`src/rtl/rbm_hidden_sched_if.sv`:
```
// -----------------------------------------------------------------------------
// rbm_hidden_sched_if
// Purpose : bundle of the signals between the hidden-pass sequencer and the
//           RBM core / hidden-probability buffer.
// Signals :
//   col_idx    - current hidden index j (weight column / bias address)
//   core_start - one-cycle start pulse to the core
//   core_busy  - core busy
//   core_p     - core result p_j (Q0.16)
//   p_wr_en    - hidden-probability buffer write strobe
//   p_wr_addr  - buffer write address (= j)
//   p_wr_data  - registered copy of core_p
// Modports: master = sequencer side, slave = core/buffer side.
//
// Handshake: the sequencer issues a single-cycle core_start; the core answers
// by raising core_busy at some later cycle and lowering it when core_p is
// valid. core_p is sampled on the first cycle core_busy is seen low again.
// The buffer takes p_wr_addr/p_wr_data on every cycle p_wr_en is high; there
// is no backpressure in either direction.
// -----------------------------------------------------------------------------
interface rbm_hidden_sched_if #(
  parameter int H_MAX = 64,
  parameter int P_W   = 16
);
  localparam int HW = $clog2(H_MAX);

  logic [HW-1:0]  col_idx;
  logic           core_start;
  logic           core_busy;
  logic [P_W-1:0] core_p;
  logic           p_wr_en;
  logic [HW-1:0]  p_wr_addr;
  logic [P_W-1:0] p_wr_data;

  modport master (
    output col_idx, core_start, p_wr_en, p_wr_addr, p_wr_data,
    input  core_busy, core_p
  );

  modport slave (
    input  col_idx, core_start, p_wr_en, p_wr_addr, p_wr_data,
    output core_busy, core_p
  );
endinterface

```
`src/rtl/rbm_hidden_sched.sv`:
```
// -----------------------------------------------------------------------------
// rbm_hidden_sched
// Purpose : hidden-layer pass sequencer for the single-unit RBM core. Walks
//           j = 0..n-1, kicks the core once per unit, waits for it to finish
//           and writes p_j into the hidden-probability buffer.
// Ports   :
//   i_clk, i_rst_n  - clock, asynchronous active-low reset
//   i_start         - begin a pass (sampled in IDLE only)
//   i_abort         - cancel a running pass
//   i_num_hidden    - units to process, clamped to H_MAX, sampled at start
//   o_busy          - pass in progress
//   o_done          - one-cycle pulse on normal completion
//   o_aborted       - sticky, set by abort, cleared by next accepted start
//   o_err_timeout   - sticky watchdog flag (0 unless the watchdog is built)
//   o_dbg_state     - current FSM state encoding
//   core_if         - core / buffer signals (master modport)
// Build option: define RBM_SCHED_TIMEOUT_EN to add a 16-bit watchdog on the
//   two WAIT states; on expiry it sets err_timeout and takes the abort path.
// -----------------------------------------------------------------------------
module rbm_hidden_sched #(
  parameter int H_MAX = 64,
  parameter int P_W   = 16,
  localparam int HW   = $clog2(H_MAX)
) (
  input  logic                       i_clk,
  input  logic                       i_rst_n,
  input  logic                       i_start,
  input  logic                       i_abort,
  input  logic [HW:0]                i_num_hidden,
  output logic                       o_busy,
  output logic                       o_done,
  output logic                       o_aborted,
  output logic                       o_err_timeout,
  output logic [2:0]                 o_dbg_state,
  rbm_hidden_sched_if.master         core_if
);

  typedef enum logic [2:0] {
    IDLE      = 3'd0,
    SETUP     = 3'd1,
    KICK      = 3'd2,
    WAIT_RISE = 3'd3,
    WAIT_FALL = 3'd4,
    WRITE     = 3'd5,
    NEXT      = 3'd6
  } state_t;

  localparam logic [HW:0] LP_HMAX = (HW+1)'(H_MAX);
  localparam logic [HW:0] LP_ONE  = (HW+1)'(1);

  state_t         r_state;
  state_t         w_next;
  logic [HW:0]    r_n;
  logic [HW-1:0]  r_j;
  logic [P_W-1:0] r_p;
  logic           r_aborted;
  logic           r_done_zero;

  logic [HW:0]    w_n_clamped;
  logic           w_accept;
  logic           w_is_last;
  logic           w_timeout;
  logic           w_abort_path;
  logic           w_core_start;
  logic           w_wr_en;
  logic           w_done_last;

  assign w_n_clamped  = (i_num_hidden > LP_HMAX) ? LP_HMAX : i_num_hidden;
  assign w_accept     = (r_state == IDLE) && i_start;
  assign w_is_last    = ({1'b0, r_j} == (r_n - LP_ONE));
  // Abort only has an effect while a pass is running; in IDLE start wins.
  assign w_abort_path = (r_state != IDLE) && (i_abort || w_timeout);

`ifdef RBM_SCHED_TIMEOUT_EN
  logic [15:0] r_wdog;
  logic        r_err_timeout;
  logic        w_in_wait;

  assign w_in_wait = (r_state == WAIT_RISE) || (r_state == WAIT_FALL);
  // The counter shows cycles already spent in the current WAIT state, so
  // firing at 0xFFFE exits at the end of the 65535th cycle.
  assign w_timeout = w_in_wait && (r_wdog == 16'hFFFE);

  always_ff @(posedge i_clk or negedge i_rst_n) begin
    if (!i_rst_n) begin
      r_wdog        <= '0;
      r_err_timeout <= 1'b0;
    end else begin
      // Reload on every state change, which covers entry to each WAIT state.
      if (w_next != r_state) r_wdog <= '0;
      else if (w_in_wait)    r_wdog <= r_wdog + 16'd1;

      if (w_accept)       r_err_timeout <= 1'b0;
      else if (w_timeout) r_err_timeout <= 1'b1;
    end
  end

  assign o_err_timeout = r_err_timeout;
`else
  assign w_timeout     = 1'b0;
  assign o_err_timeout = 1'b0;
`endif

  always_ff @(posedge i_clk or negedge i_rst_n) begin
    if (!i_rst_n) r_state <= IDLE;
    else          r_state <= w_next;
  end

  always_comb begin
    w_next       = r_state;
    w_core_start = 1'b0;
    w_wr_en      = 1'b0;
    w_done_last  = 1'b0;
    case (r_state)
      IDLE:      if (i_start) w_next = (w_n_clamped == '0) ? IDLE : SETUP;
      SETUP:     w_next = KICK;
      KICK: begin
        w_core_start = 1'b1;
        w_next       = WAIT_RISE;
      end
      WAIT_RISE: if (core_if.core_busy)  w_next = WAIT_FALL;
      WAIT_FALL: if (!core_if.core_busy) w_next = WRITE;
      WRITE: begin
        w_wr_en = 1'b1;
        w_next  = NEXT;
      end
      NEXT: begin
        if (w_is_last) begin
          w_done_last = 1'b1;
          w_next      = IDLE;
        end else begin
          w_next = SETUP;
        end
      end
      default:   w_next = IDLE;
    endcase
    // Abort overrides everything produced above in the same cycle.
    if (w_abort_path) begin
      w_next       = IDLE;
      w_core_start = 1'b0;
      w_wr_en      = 1'b0;
      w_done_last  = 1'b0;
    end
  end

  always_ff @(posedge i_clk or negedge i_rst_n) begin
    if (!i_rst_n) begin
      r_n         <= '0;
      r_j         <= '0;
      r_p         <= '0;
      r_aborted   <= 1'b0;
      r_done_zero <= 1'b0;
    end else begin
      r_done_zero <= 1'b0;
      if (w_accept) begin
        r_n         <= w_n_clamped;
        r_j         <= '0;
        r_aborted   <= 1'b0;
        // Empty pass: no core activity, just the done pulse next cycle.
        r_done_zero <= (w_n_clamped == '0);
      end else if (w_abort_path) begin
        r_aborted <= 1'b1;
      end else begin
        if ((r_state == WAIT_FALL) && !core_if.core_busy) r_p <= core_if.core_p;
        if ((r_state == NEXT) && !w_is_last)              r_j <= r_j + 1'b1;
      end
    end
  end

  // done for a normal pass is high during the final NEXT cycle; busy is
  // dropped in that same cycle so the host sees busy fall with done.
  assign o_done      = w_done_last || r_done_zero;
  assign o_busy      = (r_state != IDLE) && !w_done_last;
  assign o_aborted   = r_aborted;
  assign o_dbg_state = r_state;

  assign core_if.col_idx    = r_j;
  assign core_if.core_start = w_core_start;
  assign core_if.p_wr_en    = w_wr_en;
  assign core_if.p_wr_addr  = r_j;
  assign core_if.p_wr_data  = r_p;

endmodule

```
`src/flat_wrapper.sv`:
```
// flat-port wrapper written by rule: the top's interface ports become plain ports
module rbm_hidden_sched_flat 
#(
  parameter int H_MAX = 64,
  parameter int P_W   = 16,
  localparam int HW   = $clog2(H_MAX)
)
  (i_clk, i_rst_n, i_start, i_abort, i_num_hidden, o_busy, o_done, o_aborted, o_err_timeout, o_dbg_state, core_if_col_idx, core_if_core_start, core_if_p_wr_en, core_if_p_wr_addr, core_if_p_wr_data, core_if_core_busy, core_if_core_p);
  rbm_hidden_sched_if #(.H_MAX(H_MAX), .P_W(P_W)) core_if_i ();
  input  logic i_clk;
  input  logic i_rst_n;
  input  logic i_start;
  input  logic i_abort;
  input  logic [HW:0] i_num_hidden;
  output logic o_busy;
  output logic o_done;
  output logic o_aborted;
  output logic o_err_timeout;
  output logic [2:0] o_dbg_state;
  output wire logic [$bits(core_if_i.col_idx)-1:0] core_if_col_idx;
  output wire logic [$bits(core_if_i.core_start)-1:0] core_if_core_start;
  output wire logic [$bits(core_if_i.p_wr_en)-1:0] core_if_p_wr_en;
  output wire logic [$bits(core_if_i.p_wr_addr)-1:0] core_if_p_wr_addr;
  output wire logic [$bits(core_if_i.p_wr_data)-1:0] core_if_p_wr_data;
  input wire logic [$bits(core_if_i.core_busy)-1:0] core_if_core_busy;
  input wire logic [$bits(core_if_i.core_p)-1:0] core_if_core_p;
  assign core_if_col_idx = core_if_i.col_idx;
  assign core_if_core_start = core_if_i.core_start;
  assign core_if_p_wr_en = core_if_i.p_wr_en;
  assign core_if_p_wr_addr = core_if_i.p_wr_addr;
  assign core_if_p_wr_data = core_if_i.p_wr_data;
  assign core_if_i.core_busy = core_if_core_busy;
  assign core_if_i.core_p = core_if_core_p;
  rbm_hidden_sched #(.H_MAX(H_MAX), .P_W(P_W)) u_core (.i_clk(i_clk), .i_rst_n(i_rst_n), .i_start(i_start), .i_abort(i_abort), .i_num_hidden(i_num_hidden), .o_busy(o_busy), .o_done(o_done), .o_aborted(o_aborted), .o_err_timeout(o_err_timeout), .o_dbg_state(o_dbg_state), .core_if(core_if_i));
endmodule
```
`config.mk`:
```
export PLATFORM = ihp-sg13g2
export DESIGN_NAME = rbm_hidden_sched_flat
export DESIGN_NICKNAME = d
export VERILOG_FILES = /design/src/rtl/rbm_hidden_sched_if.sv /design/src/rtl/rbm_hidden_sched.sv /design/src/flat_wrapper.sv
export SDC_FILE = /design/constraint.sdc
export NUM_CORES = 1
export LEC_CHECK = 0
export ABC_AREA = 0
export BUFFER_PORTS_ARGS = -buffer_cell sg13g2_buf_2
export CAP_MARGIN = 20
export CORE_MARGIN = 30
export CORE_UTILIZATION = 45
export CTS_CLUSTER_DIAMETER = 200
export DETAILED_ROUTE_END_ITERATION = 6
export GPL_TIMING_DRIVEN = 0
export PLACE_DENSITY = 0.73
export SYNTH_ARGS = -nofsm -noshare
export SYNTH_HDL_FRONTEND = slang
export SYNTH_SLANG_ARGS = --single-unit
```
`constraint.sdc`:
```
create_clock -name i_clk -period 3.2 [get_ports i_clk]
set_clock_uncertainty 0.15 [all_clocks]
set_input_delay 0 -clock i_clk [delete_from_list [all_inputs] [get_ports i_clk]]
set_output_delay 0 -clock i_clk [all_outputs]
set_load 0.005 [all_outputs]
```
Yosys cells after proc, flatten, opt, wreduce, memory -nomap -nowiden

Index checks and enable logic that the tools add are counted.

Bits in writable memories: 0
Input port bits: 28
Word-level logic and storage cells: 60
Bits in read-only memories: 0
Bits in registers: 34
Bits in latches: 0
Output and inout bits: 37
Memories kept: 0

Reductions and logical operators: 17
Bitwise gates (word level): 2
$mul: 0
Magnitude comparators: 1
Mux-type cells: 21
Divide/modulo/power cells: 0
Shifts and indexed selects: 0
Add/subtract/negate cells: 2
Equal/unequal tests: 11

Operators with widths:

| operator                                                               | count |
|---|---|
| 3-bit case mux with 7 select lines                                     | 1 |
| 6-bit two-way mux                                                      | 3 |
| 1-bit two-way mux                                                      | 12 |
| 3-bit two-way mux                                                      | 4 |
| 3-bit equality test (second input constant)                            | 3 |
| 3-bit by 2-bit != test with 1-bit output (second input constant)       | 3 |
| 6-bit by 7-bit equality test with 1-bit output                         | 1 |
| 7-bit > comparator (second input constant)                             | 1 |
| 7-bit logical NOT                                                      | 1 |
| 7-bit two-way mux                                                      | 1 |
| 7-bit by 1-bit subtractor with 7-bit output (second input constant)    | 1 |
| 6-bit by 1-bit adder with 6-bit output (second input constant)         | 1 |
| 3-bit by 2-bit equality test with 1-bit output (second input constant) | 2 |
| 3-bit AND reduction                                                    | 2 |
| 1-bit logical AND                                                      | 5 |
| 2-bit nonzero test                                                     | 2 |
| 3-bit by 1-bit equality test with 1-bit output (second input constant) | 1 |
| 1-bit logical NOT                                                      | 3 |
| 3-bit logical NOT                                                      | 1 |
| 3-bit nonzero test                                                     | 1 |
| 2-bit by 1-bit != test with 1-bit output (second input constant)       | 1 |
| 1-bit NOT                                                              | 2 |
| 2-bit AND reduction                                                    | 1 |
| 1-bit logical OR                                                       | 1 |

Logic depth before layout (Yosys ltp)

Gate-level depths: netlist of the first run.

Depth in word-level cells: 7
Mapped depth: 7
Mapped depth without buffers: 6

Worst setup path before layout of the first run

No wires, ideal clock.

Kind: register to register
From: register u_core.r_j[3] (netlist: u_core.core_if.col_idx[3])
To: register u_core.r_j[0] (netlist: u_core.core_if.col_idx[0])
Library setup time: 0.122 ns
Buffers on the path: 0
Data arrival time: 1.069 ns
Period minus slack after synthesis: 1.341 ns
Setup slack: 1.859 ns
Data required time: 2.928 ns
Stages on the path, launching flop included: 7
Cells stage by stage: dfrbpq_1 > xnor2_1 > mux2_2 > o21ai_1 > and4_2 > nand2b_1 > mux2_1

Cells in the longest elaborated chain, start to end: 5

Ends and longest elaborated chain:

| item                                           | RTL line                | text |
|---|---|---|
| start: declaration                             | rbm_hidden_sched.sv:54  | `logic [HW-1:0] r_j;` |
| start signal: assignment                       | rbm_hidden_sched.sv:165 | `if ((r_state == NEXT) && !w_is_last) r_j <= r_j + 1'b1;` |
| 6-bit by 7-bit equality test with 1-bit output | rbm_hidden_sched.sv:70  | `assign w_is_last = ({1'b0, r_j} == (r_n - LP_ONE));` |
| 1-bit logical NOT                              | rbm_hidden_sched.sv:165 |  |
| 1-bit logical AND                              | rbm_hidden_sched.sv:165 |  |
| 2-bit nonzero test (no source line)            | -                       |  |
| 2-bit AND reduction (no source line)           | -                       |  |

Every way passes these cells.
A chain may end at the register's enable or synchronous reset.

Worst setup path in the final report of the first run

From: register u_core.r_state[0] (netlist: u_core.o_dbg_state[0])
To: register u_core.r_n[1]

Cells in the longest elaborated chain, start to end: 2

Ends and longest elaborated chain:

| item                     | RTL line                | text |
|---|---|---|
| start: declaration       | rbm_hidden_sched.sv:51  | `state_t r_state;` |
| start signal: assignment | rbm_hidden_sched.sv:106 | `else r_state <= w_next;` |
| 3-bit logical NOT        | rbm_hidden_sched.sv:69  | `assign w_accept = (r_state == IDLE) && i_start;` |
| 1-bit logical AND        | rbm_hidden_sched.sv:69  |  |
| end signal: assignment   | rbm_hidden_sched.sv:156 | `r_n <= w_n_clamped;` |
| end: declaration         | rbm_hidden_sched.sv:53  | `logic [HW:0] r_n;` |

Every way passes these cells.

==> metrics.txt, run 1 <==
fraction of synthesized area in multiplexers=a little under an eighth; number of remaining DRC errors=0; area taken by flip-flops and latches=0.00167 mm^2; clock latency of the later-clocked register in the worst-skew pair=approximately 230 ps; internal power contribution=~1.1 mW; synthesis warning total=1; maximum number of pins on one net before global-route repair=9; slew margin rel.=80.4%; fin. max-slew vios=0; detail-routed via count per cell=5.44; sum of overflow across all layers after global routing=0; total routing usage reported by global routing=5.30%; worst endpoint required time=approximately 3200 ps; total number of H-tree levels=3; pins over their fanout limit=0; clock edge transition at the registers on the reported setup and hold paths=40 ps; clock tree from TritonCTS=done; final-stage net count=about 320; Finish-stage setup viols=0; critical path fanouts, max=8; Peak supply drop=0.00255 V; ratio of total power to cell area=approximately 320 mW/mm^2; compound-cell area share of the yosys netlist=9.52%; slew of the pin with the lowest slew margin=slightly below 500 ps; RSZ-0062 raised after global routing=no; post-route standard cell area excluding fillers=0.00462 mm^2; multi-input combinational cell area=0.00133 mm^2; Mapped Cells=169; global-route wire length before repair=12100 um; final estimated routing congestion in global placement=0.522; area delta synth->final=44.3%; DRT Wirelength=around 8000 um; total via count in the routed design=1604; count of buffers inserted at the top-level ports=62; count of antenna-violating nets left after detailed routing=0; maximum operating frequency=478 MHz; Cell Area, Placed=just under 0.004 mm^2; total count of hold-check failures in the final report=0; combinational family with the most area after synthesis=simple AND/OR/NAND/NOR gates; post-layout total power=between 1 and 1.5 mW; dominant cell type by area after synthesis=sg13g2_dfrbpq_1; critical path data arrival time=2050 ps; combinational fraction of design power=approximately 29%; Synth cell types=33; clock sink total=34; antenna violations before repair=0; post-placement cell count=243; critical path startpoint category=register; share of total power in the clock network=between 10 and 15%; crit end category=register; share of the clock period used by the worst path=65.4%; Final TNS setup=0 ps; maximum clock path buffer count=2; fill count=330; DR WL/cell=approximately 27 um; number of clock buffers inserted by TritonCTS=9; proportion of netlist area held by the largest area contributor=a little over half; net switching power of the design=346 uW; Post-Syn Area=about 0.0032 mm^2; die outline height=around 140 um; count of non-filler cells in the finished layout=roughly 300; initial drt markers=87; number of placement rows=22; post-synthesis xor/xnor area fraction=1.82%; kind of path behind the tightest hold check=primary input to asynchronous set/reset pin; effective utilization at floorplan=between 40% and 50%; number of setup buffers added after CTS=0; net switching fraction of the power=roughly a quarter; Critical R2R Launch=u_core.o_dbg_state[0]; run status=finished, final reports clean; Mean Syn Cell Area=approximately 19 um^2; launch point of the critical path=u_core.o_dbg_state[0]; max-cap violations=0; HPWL reported at the end of detailed placement=5730 um; top cells by area in the synthesized netlist=sg13g2_dfrbpq_1, sg13g2_mux2_1, sg13g2_o21ai_1; Top-Level Pins=between 60 and 70; vias in the first global route=roughly 1700; Critical Setup Path Class=register to register; share of total power in sequential cells=56.8%; first-pass detailed-route iteration total=4; clock tree root driver cell=sg13g2_buf_4; net count after synthesis=197; number of tap cells added at floorplan=0; post-synthesis share of cell area spent on and, or, nand and nor gates=18.8%; Final min period=2090 ps; sequential share of the synthesized area=around 52%; die span in x=about 140 um; tightest hold margin=between 80 and 90 ps; Antenna Diode Count=0; Die ar.=roughly 0.021 mm^2; share of post-route cells with drive strength above 1=29.5%; leakage power=about 190 nW; area of the core region=around 0.007 mm^2; register bit count reported by yosys=34
-- final timing paths --
| check | to | slack, ps | cells past startpoint |
|---|---|---|---|
| setup / recovery | u_core.r_n[1] | 1110 | 9 |
| hold / removal | u_core.core_if.p_wr_data[6] | 90 | 3 |
| setup reg to reg | u_core.r_n[1] | 1110 | 9 |
| hold reg to reg | u_core.core_if.p_wr_data[0] | 170 | 1 |
| max in group asynchronous | u_core.core_if.p_wr_data[11] | 2520 | 4 |
| min in group i_clk | u_core.core_if.p_wr_data[0] | 170 | 1 |
-- sequential cells by signal, indices dropped and copies added (netlist names) --
name,cells
u_core.core_if.col_idx,6
u_core.core_if.p_wr_data,16
u_core.o_aborted,1
u_core.o_dbg_state,3
u_core.r_done_zero,1
u_core.r_n,7
-- cells in the final DEF (no fill, tap or decap), drive strengths merged --
cell type | netlist | final
a21o | 2 | 2
a21oi | 5 | 5
a221oi | 1 | 1
a22oi | 6 | 6
and2 | 2 | 2
and3 | 1 | 1
and4 | 2 | 2
buf | 13 | 96
dfrbpq | 34 | 34
dlygate4sd3 | 0 | 37
inv | 7 | 13
mux2 | 20 | 20
nand2 | 14 | 14
nand2b | 9 | 9
nand3 | 3 | 3
nand3b | 3 | 3
nand4 | 1 | 1
nor2 | 5 | 5
nor2b | 3 | 3
nor3 | 7 | 7
nor4 | 4 | 4
o21ai | 17 | 17
or3 | 4 | 4
or4 | 1 | 1
tielo | 1 | 1
xnor2 | 1 | 1
xor2 | 3 | 3
-- metrics by stage --
step,worst slack [ps],utilization (%)
after floorplan,1860,-
after global placement,1750,53.8
after detailed placement,1340,55.1
after CTS,1200,66.1
after global routing,1010,66.1
final,1110,66.1
-- layout make-up --
cell class / instances / area share, %
buffer: 13 / 3.46
clock buffer: 9 / 2.83
tie: 1 / 0.157
clock inverter: 6 / 0.708
inverter: 7 / 0.825
sequential: 34 / 36.1
timing repair buffer: 111 / 27.2
multi-input combinational: 114 / 28.8
-- power by group through the flow --
stage               Combinational [mW]  Clock, mW  Sequential, mW
finish                           0.424      0.215           0.839
global route                     0.468      0.238           0.852
CTS                              0.426      0.220           0.840
detailed placement               0.373          0           0.846
global placement                 0.355          0           0.843
floorplan                        0.212          0           0.835
-- worst max-delay path, stage by stage (launching register included) --
cell,delay (ps)
sg13g2_dfrbpq_1,180
sg13g2_buf_4,80
sg13g2_buf_1,140
sg13g2_nor3_2,170
sg13g2_buf_1,220
sg13g2_nand2_1,220
sg13g2_buf_2,140
sg13g2_buf_1,150
sg13g2_o21ai_1,140
sg13g2_dlygate4sd3_1,400
-- per-layer routing --
layer / routed length, um / track usage (%)
Metal2: 4530 / 13.5
Metal3: 3390 / 8.27
Metal4: 73 / 0
Metal5: 0 / 0
-- synth_stat cells --
library cell and count:
sg13g2_xnor2_1 1, sg13g2_and2_1 2, sg13g2_nor4_1 2, sg13g2_nor4_2 2
sg13g2_xor2_1 3, sg13g2_or4_1 1, sg13g2_a21oi_1 5, sg13g2_buf_2 1
sg13g2_inv_1 7, sg13g2_buf_4 2, sg13g2_or3_2 4, sg13g2_nor2b_1 3
sg13g2_o21ai_1 17, sg13g2_nor2_1 5, sg13g2_a221oi_1 1, sg13g2_and4_1 1
sg13g2_and4_2 1, sg13g2_mux2_2 1, sg13g2_nand2_1 14, sg13g2_a22oi_1 6
sg13g2_mux2_1 19, sg13g2_nor3_2 2, sg13g2_nor3_1 5, sg13g2_nand2b_1 9
sg13g2_nand3b_1 3, sg13g2_buf_1 7, sg13g2_buf_8 3, sg13g2_tielo 1
sg13g2_nand3_1 3, sg13g2_and3_1 1, sg13g2_a21o_1 2, sg13g2_nand4_1 1
sg13g2_dfrbpq_1 34
-- timing repair --
| action | 4_1_cts | 5_1_grt |
|---|---|---|
| hold endpoints to repair | 34 | 0 |
| gates resized for setup | 0 | 0 |
| hold buffers | 37 | 0 |
-- kinds of logic after synthesis --
kind of cell              Yosys count
xor gates and xnor gates            4
buffers and inverters              20
AOI/OAI and AO/OA                  31
and+or+nand+nor                    59
muxes                              20
DFF                                34
other                               1
(Power assumes the default switching activity.)
==> inputs of run 2 (changes only) <==
--- a/config.mk
+++ b/config.mk
@@ -13,7 +13,7 @@
 export CTS_CLUSTER_DIAMETER = 200
 export DETAILED_ROUTE_END_ITERATION = 6
 export GPL_TIMING_DRIVEN = 0
-export PLACE_DENSITY = 0.73
+export PLACE_DENSITY = 0.76
 export SYNTH_ARGS = -nofsm -noshare
 export SYNTH_HDL_FRONTEND = slang
 export SYNTH_SLANG_ARGS = --single-unit
==> constraint.sdc (replaced) <==
create_clock -name i_clk -period 1.7 [get_ports i_clk]
set_clock_uncertainty 0.15 [all_clocks]
set_input_delay 0 -clock i_clk [delete_from_list [all_inputs] [get_ports i_clk]]
set_output_delay 0 -clock i_clk [all_outputs]
set_load 0.005 [all_outputs]
==> run 2 against run 1 <==
Sequential share of layout area rose by 0.20 points; via count rose by 1.7%; non-clock buffer count rose by 1; utilization fell by 0.078 points; clock power rose by 86%; sequential power rose by 90%; final cell count rose by 0.34%; sequential cell count did not move; register-to-register slack got worse by 950 ps; setup slack got worse by 1000 ps; clock-buffer cell count did not move; critical endpoint is now o_done; largest cell class unchanged; highest routed layer unchanged.
==> metrics.txt, run 2 (same netlist as run 1, synthesis figures left out) <==
vias in the first global route=1638 (-5.5%); clock edge transition at the registers on the reported setup and hold paths=40 ps (about the same); number of clock buffers inserted by TritonCTS=9 (unchanged); Top-Level Pins=65 (unchanged); slew of the pin with the lowest slew margin=240 ps (-252 ps); Critical R2R Launch=u_core.o_dbg_state[2]; setup slack of the critical path after layout=90.4 ps (-1020 ps); total number of H-tree levels=3 (unchanged); net switching power of the design=646 uW (+87%); number of cells on the worst reg-to-reg path=8 (-1); worst endpoint required time=1550 ps (-1610 ps); combinational fraction of design power=27.8% (-0.9 points); multi-input combinational cell area=0.00133 mm^2 (+0.27%); post-route standard cell area excluding fillers=0.00461 mm^2 (-0.12%); end point of the critical path=o_done; final estimated routing congestion in global placement=0.517 (-0.82%); antenna violations before repair=0 (unchanged); post-layout total power=2.75 mW (+86%); total routing usage reported by global routing=5.18% (-0.12 points); Cell Area, Placed=0.00385 mm^2 (unchanged); most common library cell in the layout ignoring fill and taps=sg13g2_buf_2; Final min period=roughly 1600 ps; initial drt markers=118 (+36%); count of antenna-violating nets left after detailed routing=0 (unchanged); number of tap cells added at floorplan=0 (unchanged); count of non-filler cells in the finished layout=296 (+0.34%); reg-to-reg setup timing slack=160 ps (-950 ps); post-placement cell count=243 (unchanged); area delta synth->final=44.1%; cell repeated most along the worst path=sg13g2_a21o_1; most frequent cells in the layout=sg13g2_buf_2, sg13g2_dlygate4sd3_1, sg13g2_dfrbpq_1; share of total power in the clock network=14.5% (about the same); critical path fanouts, max=8 (unchanged); share of total power in sequential cells=57.7% (+0.9 points); ratio of total power to cell area=596 mW/mm^2 (+86%); die span in x=144 um (unchanged); Critical Setup Path Class=register to output pin; internal power contribution=2.10 mW (+86%); kind of path behind the tightest hold check=primary input to asynchronous set/reset pin; share of the clock period used by the worst path=94.7%; HPWL reported at the end of detailed placement=5820 um (+1.6%); total count of hold-check failures in the final report=0 (unchanged); crit end category=output pin; buffers and inverters on the worst path=3 (-3); clock latency of the later-clocked register in the worst-skew pair=220 ps (about the same); net switching fraction of the power=23.5% (+0.12 points); total via count in the routed design=1632 (+1.7%); worst setup slack after placement=-121 ps (-1460 ps); fin. max-slew vios=0 (unchanged); share of post-route cells with drive strength above 1=32.4% (+2.9 points); Finish-stage setup viols=0 (unchanged); area taken by flip-flops and latches=0.00167 mm^2 (+0.44%); slew margin rel.=90.4% (+10 points); DRT Wirelength=7900 um (-1.1%); detail-routed via count per cell=5.51 (+1.4%); leakage power=184 nW (-1.8%); Peak supply drop=0.00428 V (+68%); number of remaining DRC errors=0 (unchanged); maximum number of pins on one net before global-route repair=9 (unchanged); critical path data arrival time=1460 ps (-590 ps); launch point of the critical path=u_core.r_n[1]; Antenna Diode Count=0 (unchanged); pins over their fanout limit=0 (unchanged); clock sink total=34 (unchanged); area of the core region=0.00699 mm^2 (unchanged); maximum clock path buffer count=2 (unchanged); max reg flops=16 (unchanged); maximum cell stage delay along the critical path=210 ps (-190 ps); slowest library cell on the worst path=sg13g2_dfrbpq_2; first-pass detailed-route iteration total=4 (unchanged); reg2reg end=u_core.core_if.col_idx[5]; clock tree root driver cell=sg13g2_buf_4; final-stage net count=320 (+0.31%); max-cap violations=0 (unchanged); critical path startpoint category=register; Die ar.=0.0208 mm^2 (unchanged); crit-path cells=nor4_2 > and2_1 > a21o_1 > and4_2 > buf_8 > buf_4 > a21o_1 > buf_2; RSZ-0062 raised after global routing=no; run status=finished, final reports clean; die outline height=144 um (unchanged); sum of overflow across all layers after global routing=0 (unchanged); maximum operating frequency=between 600 and 700 MHz; delay-heaviest family, CP=simple AND/OR/NAND/NOR gates; count of buffers inserted at the top-level ports=62 (unchanged); number of cells on the critical path=8 (-1); DR WL/cell=26.7 um (-1.5%); clock tree from TritonCTS=done; fill count=351 (+6.4%); number of placement rows=22 (unchanged); effective utilization at floorplan=45.8% (unchanged); global-route wire length before repair=11800 um (-2.7%)
[run 2: power by group through the flow]
stage	registers, mW	logic, mW	clock network, mW
floorplan	1.57	0.400	0
global placement	1.58	0.672	0
detailed placement	1.59	0.704	0
CTS	1.58	0.762	0.405
global route	1.61	0.844	0.438
finish	1.59	0.764	0.399
[run 2: how the worst min path moves through the flow]
stage / start / end / slack, ps / cells after the start
floorplan: i_abort / core_if_core_start / -120 / 1
CTS: i_rst_n / u_core.core_if.p_wr_data[4] / 90 / 3
detailed placement: i_abort / u_core.o_dbg_state[2] / 30 / 2
global route: i_rst_n / u_core.core_if.p_wr_data[4] / 120 / 3
global placement: i_num_hidden[4] / u_core.r_n[4] / 30 / 3
finish: i_rst_n / u_core.core_if.p_wr_data[4] / 110 / 3
[run 2: metrics by stage]
step	TNS [ps]	hold slack [ps]	utilization [%]
CTS	0	93.5	65.4
floorplan	0	-122	-
finish	0	105	66.0
global placement	0	32.5	53.8
detailed placement	-895	29.4	55.1
global route	0	125	66.0
[run 2: per-layer routing]
| layer | routed length, um | part of all wire [%] | up-vias | global-route usage, % |
|---|---|---|---|---|
| Metal1 | - | - | 872 | - |
| Metal3 | 2980 | 38 | 20 | 7.05 |
| Metal2 | 4830 | 61 | 740 | 14.5 |
| Metal5 | 0 | 0 | - | 0 |
| Metal4 | 91 | 1.2 | 0 | 0 |
[run 2: area by class of cell]
cell class                      count  area share, %
Sequential cell                    34           36.3
Buffer                             13           3.46
Inverter                            7          0.826
Clock inverter                      6          0.708
Timing Repair Buffer              112           26.8
Multi-Input combinational cell    114           28.9
Clock buffer                        9           2.83
Tie cell                            1          0.157
[run 2: worst reg2reg max path, stage by stage (launching register included)]
cell and delay (ps):
sg13g2_dfrbpq_1 210, sg13g2_buf_8 80, sg13g2_buf_2 110, sg13g2_nand2b_1 110, sg13g2_nor3_2 200, sg13g2_and4_1 220
sg13g2_inv_1 60, sg13g2_or4_1 190, sg13g2_a22oi_1 80
[run 2: repair_timing]
item                                    4_1_cts  5_1_grt
setup buffers                                 2        3
gates resized for setup                       2        8
gates cloned                                  0        0
hold buffers                                 33        0
hold endpoints to repair                     34        0
endpoints found under the setup margin       10       11
pin swaps                                     2        6
